--- src/rtl/mem_access_stage.sv ---
// mem_access_stage: pipeline MEM stage feeding the MEM/WB buffer.
// It holds the data memory (two half-word lanes, synchronous access) and
// registers the result word, low byte and forwarding tag one cycle after
// acceptance. It also handles stall, flush and misalignment detection.
module mem_access_stage #(
    parameter int S  = 15,  // MSB index of the data word
    parameter int AW = 8,   // byte-address width
    parameter int FW = 15   // MSB index of the forwarding tag
) (
    input  logic          clk,
    input  logic          rst,
    input  logic          InValid,
    input  logic [2:0]    InOp,
    input  logic [AW-1:0] InAddr,
    input  logic [S:0]    InAlu,
    input  logic [S:0]    InStore,
    input  logic [FW:0]   ForwardIn,
    input  logic          Stall,
    input  logic          Flush,
    output logic          OutValid,
    output logic [S:0]    OutWord,
    output logic [7:0]    OutByte,
    output logic [FW:0]   ForwardOut,
    output logic          MisalignErr
);

    localparam int DEPTH = 2 ** (AW - 1);
    localparam int HW    = (S + 1) / 2;   // width of one byte lane (half word)

    localparam logic [2:0] OP_LW = 3'b001;
    localparam logic [2:0] OP_LB = 3'b010;
    localparam logic [2:0] OP_SW = 3'b011;
    localparam logic [2:0] OP_SB = 3'b100;

    // Where the registered output word comes from.
    typedef enum logic [1:0] {
        SRC_ALU  = 2'd0,
        SRC_WORD = 2'd1,
        SRC_BYTE = 2'd2
    } src_e;

    logic          accept;
    logic [AW-2:0] widx;
    logic          bsel;
    logic          sb_op;
    logic [1:0]    lane_we;
    logic          rd_en;
    src_e          src_next;
    logic          mis_next;

    src_e          src_reg;
    logic          valid_reg;
    logic          bsel_reg;
    logic [S:0]    alu_reg;
    logic [FW:0]   fwd_reg;
    logic          mis_reg;

    logic [S:0]    rd_word;
    logic [7:0]    rd_byte;

    assign accept = InValid & ~Stall & ~Flush & ~rst;
    assign widx   = InAddr[AW-1:1];
    assign bsel   = InAddr[0];
    assign sb_op  = (InOp == OP_SB);

    // Decode the op into lane write enables, read enable and output source.
    // Everything is gated by accept so stalls, flushes and reset never touch memory.
    always_comb begin
        lane_we  = 2'b00;
        rd_en    = 1'b0;
        src_next = SRC_ALU;
        mis_next = 1'b0;
        if (accept) begin
            case (InOp)
                OP_LW: begin
                    if (bsel) begin
                        mis_next = 1'b1;
                    end else begin
                        rd_en    = 1'b1;
                        src_next = SRC_WORD;
                    end
                end
                OP_LB: begin
                    rd_en    = 1'b1;
                    src_next = SRC_BYTE;
                end
                OP_SW: begin
                    if (bsel) begin
                        mis_next = 1'b1;
                    end else begin
                        lane_we = 2'b11;
                    end
                end
                OP_SB: begin
                    lane_we[bsel] = 1'b1;
                end
                default: begin
                    // NOP and unused codes just pass the ALU result through
                end
            endcase
        end
    end

    // One RAM per byte lane so a byte store needs no read-modify-write.
    genvar gi;
    generate
        for (gi = 0; gi < 2; gi++) begin : g_lane
            logic [HW-1:0] mem_lane [0:DEPTH-1];
            logic [HW-1:0] wdata;
            logic [HW-1:0] rd_lane_reg;

            assign wdata = sb_op ? HW'(InStore[7:0]) : InStore[gi*HW +: HW];

            // Synchronous write and registered read; the read register only
            // loads on an accepted load, so it naturally holds during stalls.
            always_ff @(posedge clk) begin
                if (lane_we[gi]) begin
                    mem_lane[widx] <= wdata;
                end
                if (rd_en) begin
                    rd_lane_reg <= mem_lane[widx];
                end
            end
        end
    endgenerate

    // Pipeline register for the non-memory part of the result; bubbles clear
    // tag and ALU value so nothing stale is ever forwarded.
    always_ff @(posedge clk) begin
        if (rst) begin
            valid_reg <= 1'b0;
            src_reg   <= SRC_ALU;
            bsel_reg  <= 1'b0;
            alu_reg   <= '0;
            fwd_reg   <= '0;
            mis_reg   <= 1'b0;
        end else if (!Stall) begin
            if (accept) begin
                valid_reg <= 1'b1;
                src_reg   <= src_next;
                bsel_reg  <= bsel;
                alu_reg   <= InAlu;
                fwd_reg   <= ForwardIn;
                mis_reg   <= mis_next;
            end else begin
                valid_reg <= 1'b0;
                src_reg   <= SRC_ALU;
                bsel_reg  <= 1'b0;
                alu_reg   <= '0;
                fwd_reg   <= '0;
                mis_reg   <= 1'b0;
            end
        end
    end

    // Select the final word from registered state only (no input-to-output path).
    always_comb begin
        rd_word = {g_lane[1].rd_lane_reg, g_lane[0].rd_lane_reg};
        rd_byte = bsel_reg ? g_lane[1].rd_lane_reg[7:0] : g_lane[0].rd_lane_reg[7:0];
        case (src_reg)
            SRC_WORD: OutWord = rd_word;
            SRC_BYTE: OutWord = {{(S - 7){1'b0}}, rd_byte};
            default:  OutWord = alu_reg;
        endcase
    end

    assign OutByte     = OutWord[7:0];
    assign OutValid    = valid_reg;
    assign ForwardOut  = fwd_reg;
    assign MisalignErr = mis_reg;

endmodule

--- config.mk ---
export PLATFORM = asap7
export DESIGN_NAME = mem_access_stage
export DESIGN_NICKNAME = d
export VERILOG_FILES = /design/src/rtl/mem_access_stage.sv
export SDC_FILE = /design/constraint.sdc
export NUM_CORES = 2
export LEC_CHECK = 0
export ABC_AREA = 1
export BUFFER_PORTS_ARGS = -buffer_cell BUFx3_ASAP7_75t_R
export CAP_MARGIN = 20
export CORE_UTILIZATION = 40
export CORNER = BC
export CTS_CLUSTER_DIAMETER = 10
export DETAILED_ROUTE_END_ITERATION = 10
export HOLD_SLACK_MARGIN = 12.0
export MAX_ROUTING_LAYER = M5
export PLACE_DENSITY = 0.53
export SYNTH_ARGS = -nofsm -noshare
export SYNTH_HDL_FRONTEND = slang
export SYNTH_SLANG_ARGS = --single-unit
--- constraint.sdc ---
# times in ps, capacitances in fF
create_clock -name clk -period 450 [get_ports clk]
set_clock_uncertainty 20 [all_clocks]
set_input_delay 90 -clock clk [delete_from_list [all_inputs] [get_ports clk]]
set_output_delay 90 -clock clk [all_outputs]
set_load 2 [all_outputs]
# Word-level counts from Yosys, hierarchy flattened
# Memories as Yosys holds them, arrays and structs flattened. A register that Yosys moved wholly into a read port is not among the register bits.
# Index checks and enable logic that the tools add are counted.
[op_classes]
addsub = 0
n_mul = 0
div_mod_pow = 0
magnitude_cmp = 2
eq_ne = 6
n_shift = 0
n_mux = 25
bitwise_logic = 6
reduce_logical = 2
[op_table]
columns = ["operator", "n"]
rows = [
  ["$mux 16", 2],
  ["$pmux 16 s2", 1],
  ["$mux 8", 2],
  ["$mux 1", 13],
  ["$pmux 2 s2", 2],
  ["$eq 3x2->1 const B", 2],
  ["$mux 2", 3],
  ["$and 1x1->1", 3],
  ["$eq 3x1->1 const B", 1],
  ["$eq 3x3->1 const B", 1],
  ["$not 1->1", 3],
  ["$eq 2x1->1 const B", 1],
  ["$eq 2x2->1 const B", 1],
  ["$lt 1x2->1 const B", 1],
  ["$pmux 1 s2", 1],
  ["$reduce_or 2->1", 1],
  ["$demux 1 s1", 1],
  ["$ge 1x1->1 const B", 1],
  ["$logic_and 1x1->1", 1],
]
[word_totals]
regBits = 37
latch_bits = 0
ramBits = 2048
rom_bits = 0
input_bits = 64
out_inout_bits = 42
memories = 2
[mem_list]
columns = ["memory", "words", "word_bits", "read_ports", "rd_clocked_by_memory_dff", "wr", "line", "source"]
rows = [
  ["g_lane[0].mem_lane", 128, 8, 1, 1, 1, "108", "logic [HW-1:0] mem_lane [0:DEPTH-1];"],
  ["g_lane[1].mem_lane", 128, 8, 1, 1, 1, "108", ""],
]

# Longest topological paths before layout
[logic_depth]
ltp_word = 8
mapped_depth = 14
mapped_depth_nobuf = 10

# Worst setup path after synthesis
# No wires, ideal clock.
[synth_path]
path_type = "input to register"
startpoint = "input port InAddr[2]"
endpoint = "memory g_lane[0].mem_lane[72][5] in the netlist's numbering"
arrival_ps = 270.6
required_time_ps = 414.9
path_slack_ps = 144.4
path_stages = 10
path_cell_list = "BUFx4f > NOR2x2 > AND2x2 > BUFx4f > AND3x1 > BUFx2 > NAND2x2 > BUFx6f > NAND2x1 > OA21x2"
[synth_rtl]
columns = ["element", "line", "source"]
rows = [
  ["start, declared", "14", "input logic [AW-1:0] InAddr,"],
  ["end, declared", "108", ""],
]
# No word-level cell before the write port.

# Worst setup path after layout
[layout_path]
startpoint = "register src_reg[1]"
endpoint = "output port OutWord[1]"
[layout_between]
elab_chain_cells = 2
[layout_rtl]
columns = ["element", "line", "source"]
rows = [
  ["start, declared", "51", "src_e src_reg;"],
  ["start signal, assigned", "140", "src_reg <= src_next;"],
  ["$eq 2x2->1 or $eq 2x1->1 (tied branches)", "160", "case (src_reg)"],
  ["$pmux 16 s2 (*)", "160", ""],
  ["end, declared", "21", "output logic [S:0] OutWord,"],
]
# Every way passes the cells marked *; elsewhere a longest branch is shown, timed or not.

==> flow_summary_export.csv <==
group,metric,value,unit
outcome,status,"finished clean",
yosys,yosys-top-cells-count,"NOR2x1, DFFHQNx1, AO21x1, NAND2x1, OAI21x1",
clock_tree,clk_pin_slew,17,ps
clock_tree,cts_max_level,4,
worst_setup_path,timing.rr.start,"g_lane[0].mem_lane[78][7]",
placed_design,place_inst,12600,
global_routing,grt_pass1_vias,95600,
clock_tree,cts-root-buf,"BUFx16f",
pwr,vdd_drop_max,0.00514,V
global_routing,grt_max_degree,78,
clock_tree,cts.sinks,2101,
sta,fmax,2.40,GHz
worst_setup_path,crit_buf_inv,2,
floorplanning,die_h,65.0,um
yosys,synth.avg_cell_area,0.127,um2
layout,final_util,41.7,%
placed_design,port_buffers,105,
layout,drive_above_1_share,18.0,%
yosys,synthFlopType,"DFFHQNx1",
layout,n_antenna_cell,0,
sta,slew_violations,0,
layout,syn2layout_area_growth,3.99,%
sta,min_period,416,ps
pwr,leakagePower,1110,nW
yosys,synth-compound-area-share,29.9,%
flow_run,maxCapViolCount,0,
yosys,synth-xor-area-share,0,%
sta,tns,0,ps
pwr,powerDensity,9800,nW/um2
worst_setup_path,startpoint,"src_reg[1]",
layout,largest_reg_flops,2048,
route,via_per_inst,8.39,
layout,nets,12300,
placed_design,place_area,1560,um2
worst_setup_path,path_delay_family,"simple AND/OR/NAND/NOR gates",
route,dr.first_iter.drc_count,1610,
worst_setup_path,crit_slowest_cell,"DFFHQNx1",
yosys,async_reset_ff_share,0,%
floorplanning,die_x,65.0,um
sta,worst_pin_slew,298,ps
worst_setup_path,worst_ep_required_time,340,ps
floorplanning,core,3960,um2
worst_hold_path,min_from,"g_lane[1].mem_lane[80][2]",
clock_tree,cts_setup_buffers,0,
sta,setup_viol,0,
floorplanning,fp-row-count,233,
yosys,synth-simple-area-share,23.6,%
worst_setup_path,critPathKind,"flop to primary output",
yosys,synth_comb_area_leader,"compound AO/OA/AOI/OAI gates",
route,dr.pass1.iters,7,
worst_setup_path,cpPeakStageDelay,41,ps
global_routing,track_usage,15.6,%
yosys,seq_area_frac_synth,38.6,%
clock_tree,cts.path.max_buffers,4,
layout,fin_area,1650,um2
yosys,synth.distinct_cells,33,
route,ant_nets,0,
yosys,ys_warn_count,1,
floorplanning,ios,106,
yosys,syn_area,1590,um2
placed_design,dp_hpwl,29.5,mm
worst_setup_path,start_kind,"flop",
placed_design,gp_congestion,0.639,
yosys,synthTopCellsByArea,"DFFHQNx1, NOR2x1, OAI21x1, AO21x1, NAND2x1",
yosys,synth_fa_ha_area_share,0,%
layout,regMostFlops,"g_lane.mem_lane",
worst_setup_path,arrival,306,ps
yosys,synth_top_area_share,38.6,%
yosys,syn_inst,12500,
clock_tree,insertion_delay,103,ps
global_routing,grt.overflow.total,0,
sta,rsz0062_at_grt,"no",
yosys,yosys.area.top_type,"DFFHQNx1",
yosys,ys_ff_latch,2101,
sta,min_period_over_period,92.5,%
yosys,synth.most_common_cell,"NOR2x1",
worst_setup_path,path_max_fanout,16,
floorplanning,start_util,40.1,%
worst_hold_path,hold_path_class,"flop to flop",
floorplanning,dieArea,4220,um2
sta,relSlewSlack,6.72,%
layout,layoutNonFillerInstCount,13100,
yosys,syn-num-nets,12600,
global_routing,grt_pass1_wl,62.2,mm
sta,hold_viol_final,0,
worst_setup_path,cp_cell_sequence,"INVx1, NOR2x1, NOR2x2, AO32x1, AO221x1, BUFx3",
route,routed_wirelength,43.7,mm
clock_tree,cts_buffers,137,
sta,worst_hold_slack,17.5,ps
route,drc_errors,0,
worst_setup_path,crit_path_end_kind,"primary output",
route,wl_per_cell,3.35,um
route,vias,110000,
clock_tree,cts_tree,"built",
==> layout make-up <==
| cell class | instances | area, um2 |
|---|---|---|
| well taps | 701 | 20.4 |
| inverters | 641 | 28.6 |
| fillers | 19000 | 2310 |
| clock inverters | 45 | 8.15 |
| clock buffers | 188 | 68.1 |
| repair buffers | 665 | 62.9 |
| multi-input cells | 8724 | 850 |
| flip-flops and latches | 2101 | 613 |
==> logic make-up (layout without fill, tap and decap cells) <==
family | Yosys count | in the layout
DFF | 2101 | 2101
and+or+nand+nor | 4144 | 4144
AOI/OAI and AO/OA | 4580 | 4580
buffers and inverters | 1704 | 1539
==> routing by layer <==
| layer | vias to the layer above | GRT usage [%] | wire (um) |
|---|---|---|---|
| M5 | 0 | 1.38 | 745 |
| M2 | 63200 | 29.8 | 18400 |
| M1 | 40500 | - | - |
| M3 | 5375 | 24.5 | 21200 |
| M4 | 503 | 2.40 | 3390 |
| M6 | 0 | - | 0 |
| M7 | - | - | 0 |
==> power by group <==
part           switching (mW)  internal [mW]  leakage, nW
clock                    2.90           4.60         74.2
sequential             0.0199           7.09          285
combinational            1.10          0.482          755
==> per-stage QoR <==
step | total power [mW] | setup slack (ps)
floorplan | 8.57 | 144
global placement | 8.89 | -18.8
detailed placement | 8.89 | -12.0
CTS | 16.2 | 9.94
global route | 16.5 | 13.1
finish | 16.2 | 33.7
==> timing repair <==
| item | 4_1_cts | 5_1_grt |
|---|---|---|
| resized for setup | 1 | 0 |
| setup endpoints to repair | 2 | 0 |
| hold buffers | 184 | 0 |
| endpoints found under the hold margin | 163 | 0 |
==> cell usage in the layout, fill, tap and decap left out, drive strengths merged <==
master / netlist / final
AO221: 8 / 8
AND2: 63 / 63
OAI22: 2 / 2
OA21: 1017 / 1017
OAI21: 1347 / 1347
AND3: 303 / 303
CKINVDC: 0 / 14
AOI21: 591 / 591
INV: 641 / 672
AO32: 34 / 34
AO21: 1564 / 1564
NAND2: 1642 / 1642
NAND3: 15 / 15
AOI22: 8 / 8
NOR2: 2120 / 2120
OR4: 1 / 1
BUF: 1063 / 853
DFFHQN: 2101 / 2101
AO22: 9 / 9
==> worst register-to-register path: stages, from the launching register on <==
cell and delay (ps):
DFFHQNx1 42, NOR2x1 12, OAI21x1 11, AOI21x1 15
OAI21x1 12, NAND2x1 19, OAI21x1 13, NAND2x1 27
NOR2x1 25, AOI21x1 13
==> path summary, 6_finish.rpt <==
check / end / depth (start not counted) / slack (ps)
min reg2reg: g_lane[1].mem_lane[80][2] / 1 / 17
max reg2reg: g_lane[0].rd_lane_reg[7] / 9 / 225
min: g_lane[1].mem_lane[80][2] / 1 / 17
max: OutWord[1] / 6 / 34
Power figures use the tool's default switching activity.
